### config.mk
export PLATFORM = ihp-sg13g2
export DESIGN_NAME = uart_cfg
export DESIGN_NICKNAME = d
export VERILOG_FILES = /design/src/rtl/uart_cfg.sv
export SDC_FILE = /design/constraint.sdc
export NUM_CORES = 1
export LEC_CHECK = 0
export ABC_CLOCK_PERIOD_IN_PS = 3320
export BUFFER_PORTS_ARGS = -buffer_cell sg13g2_buf_2
export CAP_MARGIN = 20
export CORE_AREA = 18 18 126 129
export CTS_CLUSTER_DIAMETER = 80
export DETAILED_ROUTE_END_ITERATION = 8
export DIE_AREA = 0 0 144 147
export GPL_ROUTABILITY_DRIVEN = 0
export PLACE_DENSITY = 0.82
export SLEW_MARGIN = 20
export SYNTH_ARGS = -nofsm -noshare
export SYNTH_HDL_FRONTEND = slang
export SYNTH_SLANG_ARGS = --single-unit
### constraint.sdc
create_clock -name CLK_I -period 3.32 [get_ports CLK_I]
set_input_delay 0.166 -clock CLK_I [delete_from_list [all_inputs] [get_ports CLK_I]]
set_output_delay 0.166 -clock CLK_I [all_outputs]
set_load 0.01 [all_outputs]
### src/rtl/uart_cfg.sv
// uart_cfg: 16x-oversampled UART (one TX, one RX) with per-frame format and a shared fractional baud generator.
// Build option: define UART_CFG_PARITY_EN to include parity generation and checking.
module uart_cfg #(
    parameter int ACC_W = 12,
    parameter int ADD_W = 11
) (
    input  logic             CLK_I,
    input  logic             RESET_I,
    input  logic [ADD_W-1:0] ADD_I,
    input  logic [1:0]       CFG_BITS_I,
    input  logic [1:0]       CFG_PAR_I,
    input  logic             CFG_STOP2_I,
    input  logic [7:0]       TX_DATA_I,
    input  logic             TX_VALID_I,
    output logic             TX_READY_O,
    output logic             TX_O,
    input  logic             RX_I,
    output logic [7:0]       RX_DATA_O,
    output logic             RX_VALID_O,
    output logic             RX_PERR_O,
    output logic             RX_FERR_O
);

    typedef enum logic [2:0] {T_IDLE, T_START, T_DATA, T_PAR, T_STOP1, T_STOP2} tx_state_t;
    typedef enum logic [2:0] {R_IDLE, R_START, R_DATA, R_PAR, R_STOP, R_BRK} rx_state_t;

    logic [ACC_W:0] acc;
    logic           tick16;
    logic           cfg_par_en;
    logic           cfg_par_odd;

    always_ff @(posedge CLK_I or posedge RESET_I) begin
        if (RESET_I) acc <= '0;
        else         acc <= {1'b0, acc[ACC_W-1:0]} + {{(ACC_W + 1 - ADD_W){1'b0}}, ADD_I};
    end
    assign tick16 = acc[ACC_W];

`ifdef UART_CFG_PARITY_EN
    assign cfg_par_en  = CFG_PAR_I[1];
    assign cfg_par_odd = CFG_PAR_I[0];
`else
    logic unused_par;
    assign cfg_par_en  = 1'b0;
    assign cfg_par_odd = 1'b0;
    assign unused_par  = ^CFG_PAR_I;
`endif

    // ---------------- transmitter ----------------
    tx_state_t  tx_state, tx_state_n;
    logic [3:0] tx_sub, tx_sub_n;
    logic [2:0] tx_idx, tx_idx_n;
    logic [2:0] tx_last, tx_last_n;
    logic [7:0] tx_data, tx_data_n;
    logic       tx_par_en, tx_par_en_n;
    logic       tx_par_odd, tx_par_odd_n;
    logic       tx_stop2, tx_stop2_n;
    logic       tx_bit_end;
    logic       tx_line_d;
    logic       tx_ready_d;

    assign tx_bit_end = tick16 && (tx_sub == 4'd15);

    always_ff @(posedge CLK_I or posedge RESET_I) begin
        if (RESET_I) begin
            tx_state  <= T_IDLE;
            tx_sub    <= 4'd0;
            tx_idx    <= 3'd0;
            tx_par_en <= 1'b0;
            tx_stop2  <= 1'b0;
        end else begin
            tx_state  <= tx_state_n;
            tx_sub    <= tx_sub_n;
            tx_idx    <= tx_idx_n;
            tx_par_en <= tx_par_en_n;
            tx_stop2  <= tx_stop2_n;
        end
    end

    always_ff @(posedge CLK_I) begin
        tx_data    <= tx_data_n;
        tx_last    <= tx_last_n;
        tx_par_odd <= tx_par_odd_n;
    end

    always_comb begin
        tx_state_n   = tx_state;
        tx_sub_n     = tx_sub;
        tx_idx_n     = tx_idx;
        tx_last_n    = tx_last;
        tx_data_n    = tx_data;
        tx_par_en_n  = tx_par_en;
        tx_par_odd_n = tx_par_odd;
        tx_stop2_n   = tx_stop2;
        if (tick16) tx_sub_n = tx_sub + 4'd1;
        case (tx_state)
            T_IDLE: begin
                // Sub-bit count restarts at the handshake so every state spans 16 ticks from there.
                tx_sub_n = 4'd0;
                if (TX_VALID_I && TX_READY_O) begin
                    tx_state_n   = T_START;
                    tx_idx_n     = 3'd0;
                    tx_data_n    = TX_DATA_I & (8'hFF >> (2'd3 - CFG_BITS_I));
                    tx_last_n    = 3'd4 + {1'b0, CFG_BITS_I};
                    tx_par_en_n  = cfg_par_en;
                    tx_par_odd_n = cfg_par_odd;
                    tx_stop2_n   = CFG_STOP2_I;
                end
            end
            T_START: if (tx_bit_end) tx_state_n = T_DATA;
            T_DATA: begin
                if (tx_bit_end) begin
                    if (tx_idx == tx_last) tx_state_n = tx_par_en ? T_PAR : T_STOP1;
                    else                   tx_idx_n   = tx_idx + 3'd1;
                end
            end
            T_PAR:   if (tx_bit_end) tx_state_n = T_STOP1;
            T_STOP1: if (tx_bit_end) tx_state_n = tx_stop2 ? T_STOP2 : T_IDLE;
            T_STOP2: if (tx_bit_end) tx_state_n = T_IDLE;
            default: tx_state_n = T_IDLE;
        endcase
    end

    // Line level is decoded from the next state so TX_O leaves a flop in step with the state change.
    always_comb begin
        tx_line_d  = 1'b1;
        tx_ready_d = (tx_state_n == T_IDLE);
        case (tx_state_n)
            T_START: tx_line_d = 1'b0;
            T_DATA:  tx_line_d = tx_data_n[tx_idx_n];
            T_PAR:   tx_line_d = (^tx_data_n) ^ tx_par_odd_n;
            default: tx_line_d = 1'b1;
        endcase
    end

    always_ff @(posedge CLK_I or posedge RESET_I) begin
        if (RESET_I) begin
            TX_O       <= 1'b1;
            TX_READY_O <= 1'b0;
        end else begin
            TX_O       <= tx_line_d;
            TX_READY_O <= tx_ready_d;
        end
    end

    // ---------------- receiver input conditioning ----------------
    logic rx_s1, rx_s2, rx_h0, rx_h1, rx_f;

    always_ff @(posedge CLK_I or posedge RESET_I) begin
        if (RESET_I) begin
            rx_s1 <= 1'b1;
            rx_s2 <= 1'b1;
            rx_h0 <= 1'b1;
            rx_h1 <= 1'b1;
            rx_f  <= 1'b1;
        end else begin
            rx_s1 <= RX_I;
            rx_s2 <= rx_s1;
            rx_h0 <= rx_s2;
            rx_h1 <= rx_h0;
            if ((rx_s2 == rx_h0) && (rx_h0 == rx_h1)) rx_f <= rx_h1;
        end
    end

    // ---------------- receiver ----------------
    rx_state_t  rx_state, rx_state_n;
    logic [3:0] rx_sub, rx_sub_n;
    logic [2:0] rx_idx, rx_idx_n;
    logic [2:0] rx_last, rx_last_n;
    logic [7:0] rx_shift, rx_shift_n;
    logic       rx_par_en, rx_par_en_n;
    logic       rx_par_odd, rx_par_odd_n;
    logic       rx_par_acc, rx_par_acc_n;
    logic       v7, v8;
    logic       rx_bit, rx_mid, rx_end;
    logic       rx_valid_d, rx_perr_d, rx_ferr_d;

    assign rx_bit = (v7 & v8) | (v7 & rx_f) | (v8 & rx_f);
    assign rx_mid = tick16 && (rx_sub == 4'd9);
    assign rx_end = tick16 && (rx_sub == 4'd15);

    always_ff @(posedge CLK_I or posedge RESET_I) begin
        if (RESET_I) begin
            rx_state  <= R_IDLE;
            rx_sub    <= 4'd0;
            rx_idx    <= 3'd0;
            rx_par_en <= 1'b0;
        end else begin
            rx_state  <= rx_state_n;
            rx_sub    <= rx_sub_n;
            rx_idx    <= rx_idx_n;
            rx_par_en <= rx_par_en_n;
        end
    end

    always_ff @(posedge CLK_I) begin
        rx_last    <= rx_last_n;
        rx_shift   <= rx_shift_n;
        rx_par_odd <= rx_par_odd_n;
        rx_par_acc <= rx_par_acc_n;
        if (tick16 && rx_sub == 4'd7) v7 <= rx_f;
        if (tick16 && rx_sub == 4'd8) v8 <= rx_f;
    end

    always_comb begin
        rx_state_n   = rx_state;
        rx_sub_n     = rx_sub;
        rx_idx_n     = rx_idx;
        rx_last_n    = rx_last;
        rx_shift_n   = rx_shift;
        rx_par_en_n  = rx_par_en;
        rx_par_odd_n = rx_par_odd;
        rx_par_acc_n = rx_par_acc;
        if (tick16) rx_sub_n = rx_sub + 4'd1;
        case (rx_state)
            R_IDLE: begin
                // The detecting tick is sub-sample 0 of the start bit.
                rx_sub_n = 4'd0;
                if (tick16 && !rx_f) begin
                    rx_state_n = R_START;
                    rx_sub_n   = 4'd1;
                end
            end
            R_START: begin
                if (rx_mid) begin
                    if (rx_bit) begin
                        rx_state_n = R_IDLE;
                        rx_sub_n   = 4'd0;
                    end else begin
                        rx_idx_n     = 3'd0;
                        rx_shift_n   = 8'h00;
                        rx_par_acc_n = 1'b0;
                        rx_last_n    = 3'd4 + {1'b0, CFG_BITS_I};
                        rx_par_en_n  = cfg_par_en;
                        rx_par_odd_n = cfg_par_odd;
                    end
                end else if (rx_end) begin
                    rx_state_n = R_DATA;
                end
            end
            R_DATA: begin
                if (rx_mid) begin
                    rx_shift_n[rx_idx] = rx_bit;
                    rx_par_acc_n       = rx_par_acc ^ rx_bit;
                end
                if (rx_end) begin
                    if (rx_idx == rx_last) rx_state_n = rx_par_en ? R_PAR : R_STOP;
                    else                   rx_idx_n   = rx_idx + 3'd1;
                end
            end
            R_PAR: begin
                if (rx_mid) rx_par_acc_n = rx_par_acc ^ rx_bit;
                if (rx_end) rx_state_n = R_STOP;
            end
            R_STOP: begin
                if (rx_mid) begin
                    rx_state_n = rx_bit ? R_IDLE : R_BRK;
                    rx_sub_n   = 4'd0;
                end
            end
            R_BRK: begin
                // Hold off until the line is released so a long break yields a single frame.
                rx_sub_n = 4'd0;
                if (rx_f) rx_state_n = R_IDLE;
            end
            default: rx_state_n = R_IDLE;
        endcase
    end

    always_comb begin
        rx_valid_d = (rx_state == R_STOP) && rx_mid;
        rx_ferr_d  = rx_valid_d && !rx_bit;
        rx_perr_d  = rx_valid_d && rx_par_en && (rx_par_acc ^ rx_par_odd);
    end

    always_ff @(posedge CLK_I or posedge RESET_I) begin
        if (RESET_I) begin
            RX_DATA_O  <= 8'h00;
            RX_VALID_O <= 1'b0;
            RX_PERR_O  <= 1'b0;
            RX_FERR_O  <= 1'b0;
        end else begin
            RX_VALID_O <= rx_valid_d;
            RX_PERR_O  <= rx_perr_d;
            RX_FERR_O  <= rx_ferr_d;
            if (rx_valid_d) RX_DATA_O <= rx_shift;
        end
    end

endmodule
Yosys cells after proc, flatten, opt, wreduce, memory -nomap -nowiden:

Cells that the tools add are included.

* output and inout bits: 13
* logic and storage cells: 153
* register bits after elaboration: 76
* bits of input ports: 28

* reduce and logical (&&, ||, !) cells: 24
* bitwise logic cells: 8
* add/subtract/negate cells: 7
* muxes and demuxes: 51
* shift operators: 1
* magnitude comparators: 3
* equality and inequality tests: 34

Operators by type and width (count)
* $mux 3: 25
* $mux 8: 5
* $pmux 3 s6: 2
* $mux 4: 6
* $ne 2x2->1 const B: 10
* $eq 3x2->1 const B: 6
* $eq 4x4->1 const B: 4
* $pmux 4 s4: 1
* $pmux 8 s2: 1
* $add 12x11->13: 1
* $eq 3x3->1 const B: 4
* $pmux 3 s2: 2
* $logic_and 1x1->1: 11
* $eq 3x1->1 const B: 3
* $logic_not 3->1: 3
* $add 4x1->4 const B: 2
* $and 8x8->8: 1
* $bwmux 8: 1
* $lt 3x4->1 const B: 2
* $reduce_and 8->1: 1
* $reduce_xor 8->1: 1
* $shr 8x2->8 const A: 1
* $add 3x1->3 const B: 2
* $eq 3x3->1: 2
* other kinds (20): 31

Longest topological paths before layout:

Gate-level depths: netlist of the first run.

* depth after elaboration: 8
* mapped depth: 10
* gate-level depth less buffers: 9

Worst setup path after synthesis of the first run:

No wires, ideal clock.

* path kind: register to register
* start: reg acc[12]
* end: reg TX_O
* path slack: 1.838 ns
* library setup time: 0.127 ns
* arrival time: 1.355 ns
* cell stages (with the launch flop): 10
* cell sequence: dfrbpq_1 > buf_8 > and4_2 > and4_2 > nand3_1 > mux2_2 > mux4_1 > nor2_1 > o21ai_1 > a22oi_1

* word-level cells in the longest chain between the ends: 6

Ends and longest elaborated chain
* start, declared: RTL line 27 `logic [ACC_W:0] acc;`
* start signal, assigned: RTL line 34 `else acc <= {1'b0, acc[ACC_W-1:0]} + {{(ACC_W + 1 - ADD_W){1'b0}}, ADD_I};`
* $logic_and 1x1->1 (*): RTL line 61 `assign tx_bit_end = tick16 && (tx_sub == 4'd15);`
* $mux 3: RTL line 111 `if (tx_bit_end) begin`
* $pmux 3 s2: RTL line 95 `case (tx_state)`
* $bmux 1 s3: RTL line 129 `T_DATA: tx_line_d = tx_data_n[tx_idx_n];`
* $mux 1 (not written as such): RTL line 129
* $pmux 1 s3 (*): RTL line 127 `case (tx_state_n)`
* end signal, assigned: RTL line 140 `TX_O <= tx_line_d;`
* end, declared: RTL line 16 `output logic TX_O,`

Mark *: on every way between the ends. The rest lies on a longest branch, timed or not. The select of a mux whose other input is x is not followed.
A chain may end at the register's enable or synchronous reset.

Worst setup path in the final report of the first run:

* start: reg tx_state[1]
* end: reg TX_O

* word-level cells in the longest chain between the ends: 5

Ends and longest elaborated chain
* start, declared: RTL line 49 `tx_state_t tx_state, tx_state_n;`
* start signal, assigned: RTL line 71 `tx_state <= tx_state_n;`
* $logic_not 3->1 (*): RTL line 95
* $mux 8 (*): RTL line 95
* named net tx_data_n[6]: RTL line 53 `logic [7:0] tx_data, tx_data_n;`
* $bmux 1 s3 or $reduce_xor 8->1 (tied branches): RTL line 129, 130
* $mux 1 (not written as such) or $xor 1x1->1 (tied branches): RTL line 129, 130
* $pmux 1 s3 (*): RTL line 127

The timed path passes the listed nets; every way through them passes the cells marked *. The select of a mux whose other input is x is not followed.

==> results of run 1 <==
-- state kept, by name (all words and copies together) (netlist names), 2 cells and up --
name,cells
tx_idx,3
rx_last,2
tx_state,3
RX_DATA_O,8
tx_data,8
tx_last,2
tx_sub,4
rx_state,3
acc,13
rx_idx,3
rx_shift,8
rx_sub,4
-- final cells by class --
type / count / area [sq um]
Timing Repair Buffer: 61 / 537
Tie cell: 24 / 174
Sequential cell: 74 / 3630
Clock inverter: 6 / 32.7
Clock buffer: 17 / 392
Inverter: 19 / 103
Fill cell: 583 / 3990
Multi-Input combinational cell: 271 / 2930
-- worst max-delay path by stage --
stage | startpoint | end | slack, ps
3_3_place_gp | tx_state[1] | TX_O | 1580
6_report | tx_state[1] | TX_O | 1490
4_1_cts | tx_state[1] | TX_O | 1470
2_1_floorplan | acc[12] | TX_O | 1840
3_5_place_dp | tx_state[1] | TX_O | 1480
5_1_grt | tx_state[1] | TX_O | 1310
-- layout by cell type, fill, tap and decap left out --
cell type	instances
xnor2_1	25
tielo	1
nand2_1	32
or4_1	2
dlygate4sd3_1	3
xor2_1	17
and4_1	2
a21oi_1	21
buf_1	21
nor3_1	11
buf_8	16
dfrbpq_1	74
inv_1	25
a221oi_1	1
and4_2	2
tiehi	23
nor2_1	36
and3_1	1
a22oi_1	3
buf_2	37
a21o_1	3
mux2_1	23
nor4_1	5
nor2b_1	12
o21ai_1	32
nand3_1	12
nor3_2	1
mux4_1	2
mux2_2	1
buf_4	1
or2_1	2
nand2b_1	9
nand4_1	6
or3_1	1
and2_1	9
-- worst max-delay path: cells and delay by family (launching register included) --
kind / cells / cell delay, ps
xor+xnor: 3 / 420
simple gates: 3 / 630
compound gates: 2 / 210
flops: 1 / 230
buf+inv: 1 / 210
-- kinds of logic after synthesis --
group	after synthesis	share of synthesized area [%]
compound gates	60	8.28
xor+xnor	42	8.92
buf+inv	33	3.80
flops	74	53.1
mux	26	7.51
other cells	2	0.212
simple gates	143	18.2
-- power groups by stage --
stage / Clock, mW / Sequential (mW) / Combinational (mW)
floorplan: 0 / 1.50 / 0.407
global placement: 0 / 1.51 / 0.461
detailed placement: 0 / 1.52 / 0.492
CTS: 0.615 / 1.51 / 0.494
global route: 0.649 / 1.53 / 0.553
finish: 0.602 / 1.51 / 0.494
-- metal layers --
metal | up-vias | wire length [um] | track usage [%] | share of wire, %
Metal2 | 1214 | 6020 | 19.8 | 59
Metal3 | 48 | 3860 | 9.13 | 38
Metal5 | - | 13 | 0 | 0.13
Metal4 | 4 | 236 | 0.0888 | 2.3
Metal1 | 1510 | - | - | -
-- through the flow --
stage / setup WS, ps / power (mW) / hold WS, ps / instances / utilization (%)
6_report: 1490 / 2.61 / 54.3 / 472 / 66.2
5_1_grt: 1310 / 2.73 / 35.4 / 472 / 66.2
4_1_cts: 1470 / 2.62 / 13.0 / 471 / 66.0
3_5_place_dp: 1480 / 2.01 / 187 / 446 / 62.1
3_3_place_gp: 1580 / 1.97 / 186 / 446 / 62.1
2_1_floorplan: 1840 / 1.91 / 184 / 402 / -
-- repair_timing --
item	in CTS	in global routing
setup endpoints to repair	0	0
hold buffers	2	1
endpoints found under the hold margin	2	1
==> results.md, run 1 <==
- Worst setup path class: flop to flop
- Post_cts resized: 0
- Number of tapcells: 0
- P_int: just over 2 mW
- Mapped Area: 6830 sq um
- Top cell by count, worst path: xnor2_1
- Clk pwr share: 23.1%
- # DRC: 0
- Avg Vias per Cell: 5.88
- Main flop type after synthesis: dfrbpq_1
- Synth Warn #: 1
- # H-tree levels: 4
- Worst Path Required: 3520 ps
- Die Span Y: ~150 um
- Wirelength, routed: 10100 um
- Max Fclk: 545 MHz
- Die W: 144 um
- Core area: 11800 sq um
- Slew @ Worst Pin: roughly 260 ps
- Share of cells above drive strength 1: 12.3%
- Max-fanout violation count: 1
- Dominant cell by count in the synthesized netlist: dfrbpq_1
- Outcome: complete, but fails checks
- Failing checks: max-fanout violations
- Vias in the first global route: 2813
- Final min period: 1830 ps
- Syn Area/Cell: 18.0 sq um
- Crit path arrival time: 2030 ps
- Detailed Routing Iterations Pass 1: 4
- Count of cell types in the netlist: 33
- Cell area power density: about 330 nW/um^2
- Largest cells by area after synthesis: dfrbpq_1 53%, mux2_1 6.1%, xnor2_1 5.3%
- Final Hold Vio Count: 0
- Area Growth Syn to Fin: 14.1%
- Largest stage delay, worst path: 300 ps
- Total GRT Usage: 6.87%
- Sequential-to-total area share from yosys stat: between 50% and 60%
- Seq cells post-synth: 74
- FP Rows: 29
- Synth cell count leaders: 74 x dfrbpq_1, 36 x nor2_1, 32 x nand2_1, 32 x o21ai_1, 25 x xnor2_1
- Initial Util: roughly 58%
- Post-DP Area: ~7300 sq um
- Sw frac: 22.0%
- Cts bufs inserted: 17
- CTS tree: built
- Slowest cell on the critical path: and3_1
- Area leader, netlist: dfrbpq_1
- Cell Chain, Critical Path: nor3_2 > and3_1 > buf_1 > nand3_1 > o21ai_1 > xor2_1 > xnor2_1 > xnor2_1 > a22oi_1
- Worst-path clk slew: 30 ps
- I/O pin count: 41
- Nets: 496
- Crit Path Max Fanout: 8
- # setup viols final: 0
- Switch Pwr: roughly 570 uW
- Drt wl/cell: 21.5 um
- CTS Sinks: 74
- Worst-Skew Late Latency: roughly 330 ps
- Period utilization: 55.3%
- # diodes: 0
- Longest Clk Path Bufs: 2
- First-pass GRT wire length: 16800 um
- Relative slew slack: 89.5%
- Setup Buffers After CTS: 0
- Iter 0 DRT Violations: 164
- Worst reg-to-reg path cell count: 9
- LEAKAGE: 292 nW
- DR vias: 2776
- HPWL Detailed: 7830 um
- Design area: 7800 sq um
- IO buf count: 37
- Flop2flop setup slack: 1490 ps
- Critical Path Sink Type: flop
- RSZ-0062 raised after global routing: no
- Die area: ~21000 sq um
- Maximum VDD drop: 0.00298 V
- Reg-to-Reg Start: tx_state[1]
- Final slew viol count: 0
- Grt ovf: 0
- Initial antenna violation count: 0
- R2r endpoint: TX_O
- Setup TNS: 0 ps
- Worst Setup Start Kind: flop
- Max-cap violations: 0
- Antenna-violating nets left: 0
- HP Class: input pin to async pin
- Root buf cell: buf_4
- Largest net degree at the start of global routing: 17
- Post-synth top area share: between 50% and 60%
- Flop pwr share: 58.0%
- Clock Skew: approximately 3.8 ps
- Logic pwr share: 18.9%
- Synth Instances: 380
No activity file was read; power rests on OpenSTA's default activity.
==> inputs of run 2 (changes only) <==
ABC_CLOCK_PERIOD_IN_PS = 1800   (was 3320)
CORE_AREA = 18 18 128 131   (was 18 18 126 129)
DIE_AREA = 0 0 146 149   (was 0 0 144 147)
PLACE_DENSITY = 0.8   (was 0.82)
clock period = 1.8 ns   (was 3.32 ns; I/O delays follow)
==> run 2 against run 1 <==
The run still ends with max-fanout violations unresolved. Non-clock buffer count grew 21. Critical endpoint is now rx_state[1]. Critical path type unchanged. Largest cell class unchanged. Sequential cell count is the same. Maximum frequency grew 11%. Final cell count increased by 4.4%.
==> results.md, run 2 (synthesis results as in run 1) <==
- Most frequent cells in the layout: 74 x dfrbpq_1, 38 x buf_2, 36 x nor2_1, 32 x nand2_1, 32 x o21ai_1
- Hold wc startpoint: ADD_I[4]
- Fillers: 579
- CTS Sinks: 74
- Crit Path Max Fanout: 8
- Worst Setup Start Kind: flop
- Die W: ~150 um
- # H-tree levels: 4
- Max Fclk: 603 MHz
- Routed wl Metal4: roughly 120 um
- Fin cells: 493
- Setup Buffers After CTS: 0
- Cell area power density: between 500 and 600 nW/um^2
- Inst Count DP: 450
- Antenna-violating nets left: 0
- IO buf count: 37
- Post-layout power: 4.83 mW
- Period utilization: just over 90%
- Relative slew slack: 88.7%
- Total GRT Usage: 6.69%
- Nets: around 520
- Final min period: 1660 ps
- # setup viols final: 0
- Grt ovf: 0
- I/O pin count: 41
- Core area: approximately 12000 sq um
- Slew @ Worst Pin: 284 ps
- Largest stage delay, worst path: 290 ps
- Avg Vias per Cell: 5.69
- Maximum VDD drop: 0.00666 V
- Wirelength, routed: around 10000 um
- Setup TNS: 0 ps
- Final slew viol count: 0
- FP Rows: 29
- HPWL Detailed: approximately 7600 um
- Crit path arrival time: 1870 ps
- Design area: just over 8000 sq um
- Clock Skew: 6.96 ps
- Post-DP Area: 7360 sq um
- CP startpoint: acc[12]
- Flip-flop count of the largest register after layout: 13
- Worst-Skew Late Latency: 330 ps
- Top reg by flops: acc
- Iter 0 DRT Violations: 142
- R2r endpoint: rx_state[1]
- Die Span Y: 149 um
- Initial Util: between 50% and 60%
- Commonest non-fill, non-tap cell in the layout: dfrbpq_1
- Area Growth Syn to Fin: 18.6%
- Worst reg-to-reg path cell count: 8
- Worst Setup EP: rx_state[1]
- Max-fanout violation count: 1
- RSZ-0062 raised after global routing: no
- Largest net degree at the start of global routing: 17
- DR vias: 2803
- First-pass GRT wire length: 16800 um
- Slowest cell on the critical path: nand4_1
- Worst-path clk slew: around 30 ps
- Post_cts resized: 0
- Worst setup path class: flop to flop
- Detailed Routing Iterations Pass 1: 4
- LEAKAGE: 294 nW
- # diodes: 0
- Vias in the first global route: around 3.0k
- CTS tree: built
- Cts bufs inserted: 17
- Flop2flop setup slack: 140 ps
- Die area: 21800 sq um
- Drt wl/cell: 20.4 um
- Root buf cell: buf_4
- Final Hold Vio Count: 0
- DR WL Metal3: 4010 um
- Outcome: complete, but fails checks
- Initial antenna violation count: 0
- Worst Path Required: 2010 ps
- Max-cap violations: 0
- Failing checks: max-fanout violations
- Critical Path Sink Type: flop
- Reg-to-Reg Start: acc[12]
- HP Class: input pin to flop
- Longest Clk Path Bufs: 2
- Cell Chain, Critical Path: buf_1 > and4_1 > and2_1 > nand2_1 > o21ai_1 > nand4_1 > nor4_1 > a21o_1
- # DRC: 0
- Share of cells above drive strength 1: between 10% and 20%
- Number of tapcells: 0
- DRT Metal2 WL: 5900 um
-- run 2: power breakdown --
part	switching [mW]	internal, mW
sequential	0.157	2.63
combinational	0.468	0.461
clock	0.432	0.679
total	1.06	3.77
-- run 2: worst min-delay path by stage --
stage,endpoint,slack [ps],depth (start not counted)
2_1_floorplan,rx_s1,140,1
3_3_place_gp,rx_s2,190,0
3_5_place_dp,rx_s2,190,0
4_1_cts,acc[4],0.8,3
5_1_grt,acc[4],4,3
6_report,acc[4],10,3
-- run 2: repair_timing --
item                                    4_1_cts  5_1_grt
endpoints found under the setup margin        0        0
hold buffers                                 18        2
endpoints found under the hold margin        20        2
-- run 2: area by class of cell --
type	count	area (sq um)	area share, %
clock buffer	17	392	4.83
inverter	19	103	1.28
sequential	74	3630	44.7
clock inverter	6	32.7	0.403
tie	24	174	2.15
timing repair buffer	82	846	10.4
multi-input combinational	271	2930	36.2
-- run 2: routing by layer --
metal	part of all wire (%)	global-route usage (%)	up-vias
Metal1	-	-	1543
Metal2	59	18.2	1226
Metal3	40	9.78	34
Metal4	1.2	0	0
Metal5	0	0	-
-- run 2: metrics by stage --
| stage | util (%) | hold slack, ps | setup slack (ps) |
|---|---|---|---|
| 3_5_place_dp | 61.3 | 191 | 205 |
| 6_report | 67.6 | 10.9 | 142 |
| 3_3_place_gp | 61.3 | 187 | 289 |
| 4_1_cts | 67.3 | 0.803 | 181 |
| 5_1_grt | 67.6 | 3.53 | 34.8 |
| 2_1_floorplan | - | 141 | 318 |
-- run 2: critical path: cells and delay by family, from the launching register on --
family | cells | cell delay, ps
simple gates | 5 | 950
compound gates | 2 | 240
flops | 1 | 180
buf+inv | 1 | 170
